### config.mk
export PLATFORM = ihp-sg13g2
export DESIGN_NAME = alu_seq_flat
export DESIGN_NICKNAME = d
export VERILOG_FILES = /design/src/rtl/alu_seq_pkg.sv /design/src/rtl/alu_seq_if.sv /design/src/rtl/alu_seq_alu.sv /design/src/rtl/alu_seq.sv /design/src/flat_wrapper.sv
export SDC_FILE = /design/constraint.sdc
export NUM_CORES = 1
export LEC_CHECK = 0
export BUFFER_PORTS_ARGS = -buffer_cell sg13g2_buf_2
export CAP_MARGIN = 20
export CORE_MARGIN = 30
export CORE_UTILIZATION = 60
export CTS_BUF_LIST = sg13g2_buf_2 sg13g2_buf_4 sg13g2_buf_8
export CTS_CLUSTER_DIAMETER = 50
export DETAILED_ROUTE_END_ITERATION = 12
export GPL_ROUTABILITY_DRIVEN = 0
export PLACE_DENSITY = 0.83
export SYNTH_ARGS = -nofsm -noshare
export SYNTH_HDL_FRONTEND = slang
export SYNTH_HIERARCHICAL = 1
export SYNTH_SLANG_ARGS = --single-unit
### constraint.sdc
create_clock -name clk -period 8.7 [get_ports clk]
set_input_delay 1.305 -clock clk [delete_from_list [all_inputs] [get_ports clk]]
set_output_delay 1.305 -clock clk [all_outputs]
set_load 0.1 [all_outputs]
### src/rtl/alu_seq_pkg.sv
// Shared constants for the sequential ALU/multiplier: ALU opcodes and controller states.
package alu_seq_pkg;

  localparam logic [3:0] OP_AND = 4'b0000;
  localparam logic [3:0] OP_OR  = 4'b0001;
  localparam logic [3:0] OP_ADD = 4'b0010;
  localparam logic [3:0] OP_SUB = 4'b0110;
  localparam logic [3:0] OP_SLT = 4'b0111;
  localparam logic [3:0] OP_NOR = 4'b1100;

  localparam logic [5:0] FULL_STEPS = 6'd32;

  typedef enum logic [1:0] {
    ST_IDLE = 2'b00,
    ST_EXEC = 2'b01,
    ST_RUN  = 2'b10,
    ST_DONE = 2'b11
  } state_e;

endpackage

### src/rtl/alu_seq_if.sv
// Request/response bundle between a requester (master) and the alu_seq block (slave).
interface alu_seq_if;
  logic        start;
  logic        mode;
  logic [3:0]  op;
  logic [31:0] a;
  logic [31:0] b;
  logic        ready;
  logic        busy;
  logic        done;
  logic [31:0] result;
  logic        zero;

  modport master (
    output start, mode, op, a, b,
    input  ready, busy, done, result, zero
  );

  modport slave (
    input  start, mode, op, a, b,
    output ready, busy, done, result, zero
  );
endinterface

### src/rtl/alu_seq_alu.sv
// Combinational 32-bit ALU private to alu_seq; unknown opcodes produce zero.
module alu
  import alu_seq_pkg::*;
(
  input  logic [31:0] a_i,
  input  logic [31:0] b_i,
  input  logic [3:0]  op_i,
  output logic [31:0] y_o
);

  // Opcode decode; set-less-than compares unsigned
  always_comb begin
    y_o = 32'd0;
    case (op_i)
      OP_AND:  y_o = a_i & b_i;
      OP_OR:   y_o = a_i | b_i;
      OP_ADD:  y_o = a_i + b_i;
      OP_SUB:  y_o = a_i - b_i;
      OP_SLT:  y_o = {31'd0, (a_i < b_i)};
      OP_NOR:  y_o = ~(a_i | b_i);
      default: y_o = 32'd0;
    endcase
  end

endmodule

### src/rtl/alu_seq.sv
// Sequential ALU: one-shot ALU operation (mode 0) or shift-and-add 32-bit multiply (mode 1).
module alu_seq
  import alu_seq_pkg::*;
#(
  parameter logic EARLY_EXIT = 1'b1
) (
  input  logic       clk,
  input  logic       rst_n,
  alu_seq_if.slave   bus
);

  state_e      state_q, state_d;
  logic [31:0] opa_q, opa_d;
  logic [31:0] opb_q, opb_d;
  logic [3:0]  op_q, op_d;
  logic [31:0] acc_q, acc_d;
  logic [31:0] mcand_q, mcand_d;
  logic [31:0] mplier_q, mplier_d;
  logic [5:0]  step_q, step_d;
  logic [31:0] result_q, result_d;
  logic        zero_q, zero_d;
  logic        ready_q, busy_q, done_q;

  logic [31:0] alu_a_s, alu_b_s, alu_y_s;
  logic [3:0]  alu_op_s;
  logic        run_end_s;

  alu u_alu (
    .a_i  (alu_a_s),
    .b_i  (alu_b_s),
    .op_i (alu_op_s),
    .y_o  (alu_y_s)
  );

  // Multiply termination: early on exhausted multiplier, or after the full 32 steps
  always_comb begin
    if (EARLY_EXIT) begin
      run_end_s = (mplier_q == 32'd0);
    end else begin
      run_end_s = (step_q == FULL_STEPS);
    end
  end

  // Next-state, datapath updates and ALU input selection
  always_comb begin
    state_d  = state_q;
    opa_d    = opa_q;
    opb_d    = opb_q;
    op_d     = op_q;
    acc_d    = acc_q;
    mcand_d  = mcand_q;
    mplier_d = mplier_q;
    step_d   = step_q;
    result_d = result_q;
    zero_d   = zero_q;
    alu_a_s  = opa_q;
    alu_b_s  = opb_q;
    alu_op_s = op_q;

    case (state_q)
      ST_IDLE: begin
        if (bus.start) begin
          if (bus.mode) begin
            state_d  = ST_RUN;
            acc_d    = 32'd0;
            mcand_d  = bus.a;
            mplier_d = bus.b;
            step_d   = 6'd0;
          end else begin
            state_d = ST_EXEC;
            opa_d   = bus.a;
            opb_d   = bus.b;
            op_d    = bus.op;
          end
        end else begin
          state_d = ST_IDLE;
        end
      end
      ST_EXEC: begin
        state_d  = ST_DONE;
        result_d = alu_y_s;
        zero_d   = (alu_y_s == 32'd0);
      end
      ST_RUN: begin
        // The multiply reuses the same ALU as an accumulator adder
        alu_a_s  = acc_q;
        alu_b_s  = mcand_q;
        alu_op_s = OP_ADD;
        if (run_end_s) begin
          state_d  = ST_DONE;
          result_d = acc_q;
          zero_d   = (acc_q == 32'd0);
        end else begin
          if (mplier_q[0]) begin
            acc_d = alu_y_s;
          end else begin
            acc_d = acc_q;
          end
          mcand_d  = mcand_q << 1;
          mplier_d = mplier_q >> 1;
          step_d   = step_q + 6'd1;
        end
      end
      ST_DONE: begin
        state_d = ST_IDLE;
      end
      default: begin
        state_d = ST_IDLE;
      end
    endcase
  end

  // State, datapath and registered status outputs
  always_ff @(posedge clk or negedge rst_n) begin
    if (!rst_n) begin
      state_q  <= ST_IDLE;
      opa_q    <= 32'd0;
      opb_q    <= 32'd0;
      op_q     <= 4'd0;
      acc_q    <= 32'd0;
      mcand_q  <= 32'd0;
      mplier_q <= 32'd0;
      step_q   <= 6'd0;
      result_q <= 32'd0;
      zero_q   <= 1'b1;
      ready_q  <= 1'b1;
      busy_q   <= 1'b0;
      done_q   <= 1'b0;
    end else begin
      state_q  <= state_d;
      opa_q    <= opa_d;
      opb_q    <= opb_d;
      op_q     <= op_d;
      acc_q    <= acc_d;
      mcand_q  <= mcand_d;
      mplier_q <= mplier_d;
      step_q   <= step_d;
      result_q <= result_d;
      zero_q   <= zero_d;
      ready_q  <= (state_d == ST_IDLE);
      busy_q   <= (state_d != ST_IDLE);
      done_q   <= (state_d == ST_DONE);
    end
  end

  assign bus.ready  = ready_q;
  assign bus.busy   = busy_q;
  assign bus.done   = done_q;
  assign bus.result = result_q;
  assign bus.zero   = zero_q;

endmodule

### src/flat_wrapper.sv
// flat-port wrapper written by rule: the top's interface ports become plain ports
module alu_seq_flat import alu_seq_pkg::*;
#(
  parameter logic EARLY_EXIT = 1'b1
)
  (clk, rst_n, bus_start, bus_mode, bus_op, bus_a, bus_b, bus_ready, bus_busy, bus_done, bus_result, bus_zero);
  alu_seq_if bus_i ();
  input  logic clk;
  input  logic rst_n;
  input wire logic [$bits(bus_i.start)-1:0] bus_start;
  input wire logic [$bits(bus_i.mode)-1:0] bus_mode;
  input wire logic [$bits(bus_i.op)-1:0] bus_op;
  input wire logic [$bits(bus_i.a)-1:0] bus_a;
  input wire logic [$bits(bus_i.b)-1:0] bus_b;
  output wire logic [$bits(bus_i.ready)-1:0] bus_ready;
  output wire logic [$bits(bus_i.busy)-1:0] bus_busy;
  output wire logic [$bits(bus_i.done)-1:0] bus_done;
  output wire logic [$bits(bus_i.result)-1:0] bus_result;
  output wire logic [$bits(bus_i.zero)-1:0] bus_zero;
  assign bus_i.start = bus_start;
  assign bus_i.mode = bus_mode;
  assign bus_i.op = bus_op;
  assign bus_i.a = bus_a;
  assign bus_i.b = bus_b;
  assign bus_ready = bus_i.ready;
  assign bus_busy = bus_i.busy;
  assign bus_done = bus_i.done;
  assign bus_result = bus_i.result;
  assign bus_zero = bus_i.zero;
  alu_seq #(.EARLY_EXIT(EARLY_EXIT)) u_core (.clk(clk), .rst_n(rst_n), .bus(bus_i));
endmodule
# Word level (Yosys, flattened, before mapping)
# Index checks and enable logic that the tools add are counted.
# totals
latch_bits,0
n_memories,0
ff_bits,202
output_inout_bits,36
romBits,0
wordCells,71
ram_bits,0
input_bits,72
# classes
eq_ne,14
reduce_logical,13
mux,25
n_bitwise,4
shifts,0
n_addsub,2
div_mod_pow,0
magnitude_cmp,1
mul,0
# op_table
op,n
two-way mux 32 bit,13
case mux 32 bit (2 select lines),4
case mux 32 bit (6 select lines),1
logical NOT 32 bit,3
adder 32 bit,1
AND 32 bit,1
< comparator 32 bit,1
inverter 32 bit,1
bitwise OR 32 bit,1
subtractor 32 bit,1
equality test 4 x 3 -> 1 bit (second input constant),2
case mux 2 bit (4 select lines),1
equality test 2 bit (second input constant),3
two-way mux 2 bit,3
inequality test 2 bit (second input constant),3
nonzero test 2 bit,3
AND reduction 5 bit,1
equality test 4 x 1 -> 1 bit (second input constant),1
equality test 4 x 2 -> 1 bit (second input constant),1
equality test 4 bit (second input constant),1
logical NOT 2 bit,2
logical NOT 4 bit,1
two-way mux 4 bit,1
inequality test 2 x 1 -> 1 bit (second input constant),2
7 further kinds,7

# Longest topological paths before layout
# Gate-level depths: netlist of the first run.
# depth
depth_word,8
ltp_mapped,29

# Hierarchy
# The synthesis of the first run kept the hierarchy.
# modules_own_cells
mod,area_each_um2,n_inst,cells_each,seq_area_each_um2
alu_seq,17658.3,1,699,9895.7
alu,7970.6,1,807,0.0

# Worst setup path after synthesis of the first run
# Ideal clock, no wire load.
# synth_path
kind,reg-to-reg
from,register u_core.state_q[0]
to,register u_core.zero_q (netlist: u_core/bus.zero)
n_path_buf,9
setup_slack_ns,5.191
t_required_ns,8.578
setup_ns,0.122
path_stages_with_launch,30
arrival_time_ns,3.387
cell_sequence,dfrbpq_1 -> buf_2 -> nand2b_1 -> buf_2 -> buf_2 -> buf_4 -> buf_2 -> mux2_1 -> buf_16 -> xnor2_1 -> nand2b_2 -> nor4_2 -> a221oi_1 -> a22oi_1 -> buf_4 -> nand2_2 -> a221oi_1 -> buf_2 -> a21o_2 -> buf_8 -> nand2_2 -> mux2_1 -> mux2_1 -> or2_1 -> nand4_1 -> nor4_1 -> nand4_1 -> nor4_1 -> nor2_1 -> mux2_1
# synth_between
elab_cells_between_ends,23
classes_between,add/sub: 2; order compare: 1; eq/ne: 8; mux: 5; bitwise: 3; reduce/logical: 4
# synth_lines
item,line,source
from (decl),alu_seq.sv:12,"state_e state_q, state_d;"
from (signal assigned),alu_seq.sv:130,state_q <= state_d;
equality test 2 bit (*),alu_seq.sv:60,case (state_q)
two-way mux 32 bit (*),alu_seq.sv:60,
net u_core.alu_b_s[11],alu_seq.sv:24,"logic [31:0] alu_a_s, alu_b_s, alu_y_s;"
subtractor 32 bit / adder 32 bit (equally long branches),"alu_seq_alu.sv:18, alu_seq_alu.sv:17",
case mux 32 bit (6 select lines) (*),alu_seq_alu.sv:14,case (op_i)
net u_core.alu_y_s[28],alu_seq.sv:24,
logical NOT 32 bit (*),alu_seq.sv:82,zero_d = (alu_y_s == 32'd0);
case mux 1 bit (2 select lines) (*),alu_seq.sv:60,
to (signal assigned),alu_seq.sv:139,zero_q <= zero_d;
to (decl),alu_seq.sv:21,"logic zero_q, zero_d;"
# Mark *: on every way through the listed nets, which the timed path passes. The rest lies on a longest branch.
# A chain may end at the register's enable or synchronous reset.

# Worst setup path after layout of the first run
# Ends and elaborated chain as after synthesis.

==> reports/qor.csv, run 1 <==
metric,value,unit
number of tap cells inserted,0,
initial core utilization,60.8,%
most used standard cell by instance count after synthesis,mux2_1,
CP startpoint kind,flip-flop,
clock insertion delay at the later pin of the skew report,0.27,ns
min Tclk post-route,4.92,ns
unrepaired setup endpoints after global routing,no,
start-to-end type of the worst setup path,reg -> reg,
Post-Syn Nets,1578,
first-pass GRT wire length,82400,um
Syn Std Cell Area,25600,um^2
highest cell delay on the worst timing path,0.33,ns
maximum fanout along the worst path,8,
total wire length,54300,um
max-fanout violation count,0,
layout-stage area growth over the synthesis result,4.25,%
hold buffer count at cts,0,
most frequent cell on the critical path,buf_1,
number of diodes added for antenna fixing,0,
clock tree from TritonCTS,done,
most common library cells after synthesis,"326 x mux2_1, 202 x dfrbpq_1, 162 x o21ai_1",
routed vias,12100,
Resized Gates After CTS,0,
Post-Syn Instances,1506,
area of the core,42100,um^2
fraction of layout cells with a size suffix above 1,10.4,%
Post-Syn Area per Cell,17.0,um^2
gr ovfl total,0,
First DRT Iteration DRCs,964,
final worst clock skew,0.0100,ns
Num Clock Sinks,202,
count of standard-cell rows,54,
headroom to the max-slew limit,80.4,%
placed wire-length estimate after detailed placement,44200,um
share of the synthesized area in the top cell type,38.6,%
Fin. Hold Viols,0,
Worst-Margin Slew,0.492,ns
maximum level of the CTS H-tree,2,
maximum clock frequency,203,MHz
slowest cell on the critical path,a221oi_1,
Die Y,267,um
Post CTS Setup Buffer Count,0,
most instantiated flip-flop cell in the synthesis netlist,dfrbpq_1,
number of slew-limit violations in the final report,0,
final count of negative-setup-slack endpoints,0,
clock-pin slew of the registers on the worst-case setup and hold paths,0.03,ns
Setup TNS Final,0,ns
GRT Util Overall,9.60,%
wire length per cell after detailed routing,32.5,um
DRC viols,0,
antenna violations before repair,0,
vias per cell,7.22,
count of pins on the block boundary,108,
number of global-route vias before repair,11700,
count of buffers from port buffering,107,
fraction of the cycle the final worst path needs,56.6,%
largest area contributor in the synthesized netlist,dfrbpq_1,
sequential fraction of the synthesis area,38.6,%
HP Class,reg -> reg,
Clock Root Buffer,buf_8,
ranking of synthesized cells by area,"dfrbpq_1 39%, mux2_1 23%, o21ai_1 5.7%",
data arrival time at the worst-slack endpoint,5.08,ns
pin count of the biggest net entering global routing,9,
worst endpoint required time,8.86,ns
Max Buffers Root-to-Sink,3,
horizontal die dimension,267,um
number of max-cap violations,0,
detailed-routing iteration count for the pre-antenna-repair pass,5,
count of synthesis-stage warnings from yosys,5,
number of synthesized register bits,202,
count of distinct cell types in the synthesized netlist,40,
die outline area,71100,um^2
number of nets in the final layout,1735,
DRT antenna net count,0,
element type at the critical path end,flip-flop,
TritonCTS Buffers,33,
run status,"finished, final reports clean",
cell usage in the layout (no fill, tap or decap), types with 40 or more instances in the layout:
cell	netlist	routed
a21oi_1	65	65
buf_1	63	156
o21ai_1	162	162
nor2_1	90	90
buf_2	37	107
xnor2_1	40	40
a22oi_1	81	81
dfrbpq_1	202	202
inv_1	92	93
nand2_1	61	61
mux2_1	326	326
routing by layer:
layer / GRT usage, % / wire (um)
Metal2: 23.9 / 26900
Metal3: 15.1 / 23900
Metal5: 0 / 68
Metal4: 0.389 / 3460
worst paths after layout:
| path | start | end | slack, ns | cells past startpoint |
|---|---|---|---|---|
| min | u_core/bus.result[16] | u_core/bus.result[16] | 0.31 | 1 |
| max | u_core/state_q[0] | u_core/bus.zero | 3.78 | 28 |
| min in group asynchronous | rst_n | u_core/mplier_q[3] | 1.43 | 2 |
| max in group asynchronous | rst_n | u_core/bus.result[15] | 6.23 | 6 |
| max reg2reg | u_core/state_q[0] | u_core/bus.zero | 3.78 | 28 |
| min reg2reg | u_core/bus.result[16] | u_core/bus.result[16] | 0.31 | 1 |
through the flow:
step	util (%)	worst slack [ns]	instances	area (um^2)	hold slack [ns]
after detailed placement	61.3	3.94	1628	25800	0.309
after floorplan	-	5.19	1506	25600	0.297
after CTS	63.4	3.89	1669	26700	0.318
final	63.4	3.78	1669	26700	0.314
after global routing	63.4	3.43	1669	26700	0.324
after global placement	61.3	4.15	1628	25800	0.308
kinds of logic after synthesis:
| kind of cell | after synthesis | synth area share (%) |
|---|---|---|
| multiplexers | 331 | 23.5 |
| AO/OA/AOI/OAI | 350 | 13.7 |
| flip-flops | 202 | 38.6 |
| buffers and inverters | 234 | 9.44 |
| XOR/XNOR | 54 | 3.06 |
| AND/OR/NAND/NOR | 335 | 11.7 |
flip-flops by register name (all words and copies together) (netlist names):
register,cells
u_core/acc_q,32
u_core/bus.busy,1
u_core/bus.done,1
u_core/bus.ready,1
u_core/bus.result,32
u_core/bus.zero,1
u_core/mcand_q,32
u_core/mplier_q,32
u_core/op_q,4
u_core/opa_q,32
u_core/opb_q,32
u_core/state_q,2
worst max-delay path, delay by kind of cell (launching register included):
family,cells,cell delay (ns)
mux,3,0.52
buf+inv,9,1.79
simple gates,9,1.10
compound gates,7,1.15
flops,1,0.25
area by class of cell:
class	instances	area, um^2
multi-input combinational	1070	13300
fill	2061	15400
clock buffer	36	849
inverter	93	512
sequential	202	9900
clock inverter	5	45.4
timing repair buffer	263	2100
Power of run 1 is left out: the tool's default activity adds up to more than one toggle a clock period on the data nets, which glitch-free logic cannot reach.
==> run 2: changes to the inputs <==
--- a/config.mk
+++ b/config.mk
@@ -8,12 +8,12 @@
 export BUFFER_PORTS_ARGS = -buffer_cell sg13g2_buf_2
 export CAP_MARGIN = 20
 export CORE_MARGIN = 30
-export CORE_UTILIZATION = 60
+export CORE_UTILIZATION = 57
 export CTS_BUF_LIST = sg13g2_buf_2 sg13g2_buf_4 sg13g2_buf_8
 export CTS_CLUSTER_DIAMETER = 50
 export DETAILED_ROUTE_END_ITERATION = 12
 export GPL_ROUTABILITY_DRIVEN = 0
-export PLACE_DENSITY = 0.83
+export PLACE_DENSITY = 0.82
 export SYNTH_ARGS = -nofsm -noshare
 export SYNTH_HDL_FRONTEND = slang
 export SYNTH_HIERARCHICAL = 1
==> constraint.sdc (replaced) <==
create_clock -name clk -period 4.4 [get_ports clk]
set_input_delay 0.66 -clock clk [delete_from_list [all_inputs] [get_ports clk]]
set_output_delay 0.66 -clock clk [all_outputs]
set_load 0.1 [all_outputs]
==> reports/qor.csv, run 2 (synthesized netlist as in run 1, its figures left out) <==
metric,value,unit,change
area of the core,44800,um^2,+6.4%
Metal4 wire length,3830,um,+11%
initial core utilization,57.2,%,-3.6 points
layout-stage area growth over the synthesis result,5.32,%,
First DRT Iteration DRCs,1026,,+6.4%
Final Instance Area,27000,um^2,+1.0%
Metal2 WL,26700,um,-0.64%
Worst-Margin Slew,0.580,ns,+0.0881 ns
number of nets in the final layout,1743,,+0.46%
total wire length,54500,um,+0.38%
highest cell delay on the worst timing path,0.26,ns,-0.07 ns
data arrival time at the worst-slack endpoint,4.24,ns,-0.84 ns
final worst clock skew,0.0133,ns,+0.00329 ns
slowest cell on the critical path,mux2_1,,
number of max-cap violations,0,,unchanged
worst endpoint required time,4.56,ns,-4.30 ns
Setup TNS Final,0,ns,unchanged
detailed-routing iteration count for the pre-antenna-repair pass,5,,unchanged
fin cells,1681,,+0.72%
Fin. Hold Viols,0,,unchanged
headroom to the max-slew limit,76.9,%,-3.5 points
maximum level of the CTS H-tree,3,,+1
element type at the critical path end,flip-flop,,
run status,"finished, final reports clean",,
horizontal die dimension,272,um,+2.0%
vias per cell,7.13,,-1.3%
HP Class,reg -> reg,,
Num Clock Sinks,202,,unchanged
fraction of the cycle the final worst path needs,92.8,%,+36 points
routed vias,12000,,-0.56%
final count of negative-setup-slack endpoints,0,,unchanged
critical path buffer and inverter count,3,,-6
CP startpoint kind,flip-flop,,
number of tap cells inserted,0,,unchanged
DRC viols,0,,unchanged
cell area after placement,25900,um^2,+0.25%
Metal3 layer wire length in the routed design,23900,um,+0.21%
maximum clock frequency,245,MHz,+21%
TritonCTS Buffers,38,,+15%
worst slack on hold paths,0.314,ns,+0.000454 ns
"commonest non-fill, non-tap cells in the layout","326 x mux2_1, 202 x dfrbpq_1, 162 x o21ai_1",,
antenna violations before repair,0,,unchanged
Max Buffers Root-to-Sink,3,,unchanged
clock insertion delay at the later pin of the skew report,0.28,ns,about the same
placed wire-length estimate after detailed placement,43900,um,-0.67%
wire length per cell after detailed routing,32.4,um,-0.34%
Clock Root Buffer,buf_8,,
clock-pin slew of the registers on the worst-case setup and hold paths,0.03,ns,about the same
number of slew-limit violations in the final report,0,,unchanged
clock tree from TritonCTS,done,,
count of buffers from port buffering,107,,unchanged
Die Y,272,um,+2.0%
Top delay family on crit path,simple AND/OR/NAND/NOR gates,,
pin count of the biggest net entering global routing,9,,unchanged
GRT Util Overall,9.55,%,-0.054 points
count of pins on the block boundary,108,,unchanged
hold buffer count at cts,0,,unchanged
most frequent cell on the critical path,nand4_1,,
"most common cell after layout, fill and taps aside",mux2_1,,
number of diodes added for antenna fixing,0,,unchanged
gr ovfl total,0,,unchanged
highest metal layer with signal wires,Metal5,,
fraction of layout cells with a size suffix above 1,11.5,%,+1.1 points
count of standard-cell rows,56,,+3.7%
maximum fanout along the worst path,8,,unchanged
die outline area,74000,um^2,+4.1%
Fillers,2248,,+9.1%
"number of placed instances, taps included",1630,,+0.12%
first-pass GRT wire length,82700,um,+0.37%
DRT antenna net count,0,,unchanged
start-to-end type of the worst setup path,reg -> reg,,
cell-by-cell trace of the critical path,nand2b_2 > buf_8 > buf_2 > buf_2 > mux2_1 > xnor2_1 > nor4_2 > nand4_1 > a21oi_2 > a221oi_1 > o21ai_1 > nand3_1 > nand2_2 > a21oi_1 > o21ai_1 > nand4_1 > nand3_1 > nand4_1 > nor4_1 > nand4_1 > nor4_1 > nor2_1 > mux2_1,,
number of global-route vias before repair,11700,,-0.017%
max-fanout violation count,0,,unchanged
min Tclk post-route,4.08,ns,-0.839 ns
==> run 2: changes by cell type in the layout (fill, tap and decap cells not counted), sizes merged <==
cell	before	now
buf	299	308
inv	98	101
==> run 2: path summary, 6_finish.rpt <==
kind	startpoint	endpoint	slack, ns	depth (start not counted)
worst min register to register	u_core/bus.result[7]	u_core/bus.result[7]	0.31	1
worst max-delay path	u_core/state_q[0]	u_core/bus.zero	0.32	23
worst max register to register	u_core/state_q[0]	u_core/bus.zero	0.32	23
max in group asynchronous	rst_n	u_core/bus.result[22]	2.54	6
min in group asynchronous	rst_n	u_core/state_q[1]	0.62	1
worst min-delay path	u_core/bus.result[7]	u_core/bus.result[7]	0.31	1
==> run 2: what timing repair did <==
action,4_1_cts,5_1_grt
setup buffers,0,1
setup endpoints to repair,0,1
endpoints found under the hold margin,0,0
resized for setup,0,4
==> run 2: area by class of cell <==
| type | count | area, um^2 | area share (%) |
|---|---|---|---|
| timing repair buffer | 266 | 2180 | 8.08 |
| clock buffer | 42 | 991 | 3.67 |
| sequential | 202 | 9900 | 36.7 |
| clock inverter | 8 | 85.3 | 0.316 |
| multi-input combinational | 1070 | 13300 | 49.4 |
| inverter | 93 | 512 | 1.90 |
==> run 2: per-stage QoR <==
step                utilization, %  setup WS [ns]
global placement              57.8          0.342
global route                  60.2        -0.0223
floorplan                        -          0.891
detailed placement            57.8          0.189
finish                        60.2          0.318
CTS                           60.2          0.140
==> run 2: metal layers <==
layer,up-vias,GRT usage (%)
Metal2,5547,23.5
Metal5,-,0
Metal3,581,15.1
Metal1,5850,-
Metal4,7,0.516
Power of run 2 is left out for the same reason.
==> run 3: changes to the inputs <==
--- a/config.mk
+++ b/config.mk
@@ -14,6 +14,7 @@
 export DETAILED_ROUTE_END_ITERATION = 12
 export GPL_ROUTABILITY_DRIVEN = 0
 export PLACE_DENSITY = 0.82
+export RECOVER_POWER = 100
 export SYNTH_ARGS = -nofsm -noshare
 export SYNTH_HDL_FRONTEND = slang
 export SYNTH_HIERARCHICAL = 1
==> reports/qor.csv, run 3 (synthesized netlist as in run 1, its figures left out) <==
metric,value,unit,change
worst slack on hold paths,0.313,ns,-0.00116 ns
final count of negative-setup-slack endpoints,0,,unchanged
maximum level of the CTS H-tree,3,,unchanged
"most common cell after layout, fill and taps aside",mux2_1,,
multi-input logic area,13300,um^2,-0.34%
fraction of the cycle the final worst path needs,93.0,%,+0.23 points
number of slew-limit violations in the final report,0,,unchanged
max-fanout violation count,0,,unchanged
clock tree from TritonCTS,done,,
GRT Util Overall,9.55,%,unchanged
gr ovfl total,0,,unchanged
vias per cell,7.19,,+0.91%
die outline area,74000,um^2,unchanged
data arrival time at the worst-slack endpoint,4.25,ns,about the same
layout-stage area growth over the synthesis result,4.85,%,
maximum fanout along the worst path,8,,unchanged
start-to-end type of the worst setup path,reg -> reg,,
maximum clock frequency,244,MHz,-0.24%
routed vias,12100,,+0.91%
number of global-route vias before repair,11700,,unchanged
area of the core,44800,um^2,unchanged
DRC viols,0,,unchanged
First DRT Iteration DRCs,1056,,+2.9%
Num Clock Sinks,202,,unchanged
clock insertion delay at the later pin of the skew report,0.28,ns,about the same
Die Y,272,um,unchanged
number of diodes added for antenna fixing,0,,unchanged
final worst clock skew,0.0137,ns,+0.000395 ns
initial core utilization,57.2,%,unchanged
element type at the critical path end,flip-flop,,
hold path cells,1,,unchanged
unrepaired setup endpoints after global routing,no,,
count of standard-cell rows,56,,unchanged
"commonest non-fill, non-tap cells in the layout","326 x mux2_1, 202 x dfrbpq_1, 189 x buf_1",,
count of pins on the block boundary,108,,unchanged
Fin. Hold Viols,0,,unchanged
TritonCTS Buffers,38,,unchanged
fraction of layout cells with a size suffix above 1,8.74,%,-2.7 points
worst endpoint required time,4.56,ns,about the same
HP Class,reg -> reg,,
CP startpoint kind,flip-flop,,
number of max-cap violations,0,,unchanged
Setup TNS Final,0,ns,unchanged
horizontal die dimension,272,um,unchanged
total wire length,54600,um,+0.10%
number of nets in the final layout,1743,,unchanged
run status,"finished, final reports clean",,
number of tap cells inserted,0,,unchanged
placed wire-length estimate after detailed placement,43900,um,unchanged
Fillers,2267,,+0.85%
min Tclk post-route,4.09,ns,+0.00994 ns
Clock Root Buffer,buf_8,,
detailed-routing iteration count for the pre-antenna-repair pass,5,,unchanged
first-pass GRT wire length,82700,um,unchanged
headroom to the max-slew limit,70.8,%,-6.1 points
antenna violations before repair,0,,unchanged
clock-pin slew of the registers on the worst-case setup and hold paths,0.03,ns,about the same
DRT antenna net count,0,,unchanged
count of buffers from port buffering,107,,unchanged
worst-case reg-to-reg path depth,24,,+4.3%
register area,9900,um^2,unchanged
Max Buffers Root-to-Sink,3,,unchanged
Worst-Margin Slew,0.733,ns,+0.153 ns
pin count of the biggest net entering global routing,9,,unchanged
wire length per cell after detailed routing,32.5,um,+0.10%
[run 3: what timing repair did]
item	in CTS	in global routing
setup endpoints to repair	0	1
setup buffers	0	1
hold buffers	0	0
gates resized for setup	0	4
hold endpoints to repair	0	0
[run 3: critical path, cell delays in order, from the launching register on]
cell      delay [ns]
dfrbpq_1        0.24
nand2b_2        0.17
buf_2           0.18
buf_2           0.17
buf_2           0.16
buf_1           0.16
mux2_1          0.26
xnor2_1         0.16
nand4_1         0.18
nor3_1          0.14
nor3_1          0.09
a21oi_1         0.13
inv_1           0.07
a221oi_1        0.28
a21o_1          0.21
nand2_1         0.11
mux2_1          0.17
mux2_1          0.11
or2_1           0.07
nand4_1         0.18
nor4_1          0.22
nand4_1         0.17
nor4_1          0.18
nor2_1          0.06
mux2_1          0.11
[run 3: layout make-up]
class	instances	area share, %
Sequential cell	202	36.8
Clock buffer	42	3.69
Inverter	93	1.90
Multi-Input combinational cell	1070	49.4
Timing Repair Buffer	266	7.83
Clock inverter	8	0.317
[run 3: metrics by stage]
stage	cells	utilization, %	setup slack [ns]	instance area [um^2]
after CTS	1680	60.2	0.140	27000
after global placement	1630	57.8	0.342	25900
after detailed placement	1630	57.8	0.189	25900
final	1681	60.0	0.308	26900
after floorplan	1506	-	0.891	25600
after global routing	1681	60.0	0.00215	26900
[run 3: worst paths after layout]
check / start / endpoint / slack [ns]
hold / removal: u_core/bus.result[13] / u_core/bus.result[13] / 0.31
setup / recovery: u_core/state_q[0] / u_core/bus.zero / 0.31
max in group asynchronous: rst_n / u_core/bus.result[18] / 2.49
min in group asynchronous: rst_n / u_core/state_q[1] / 0.68
hold reg to reg: u_core/bus.result[13] / u_core/bus.result[13] / 0.31
setup reg to reg: u_core/state_q[0] / u_core/bus.zero / 0.31
[run 3: metal layers]
metal,routed length (um),vias to the layer above,part of all wire (%),GRT usage (%)
Metal5,196,-,0.36,0
Metal4,3750,32,6.9,0.516
Metal3,23800,618,44,15.1
Metal2,26800,5598,49,23.5
Metal1,-,5846,-,-
Power of run 3 is left out for the same reason.
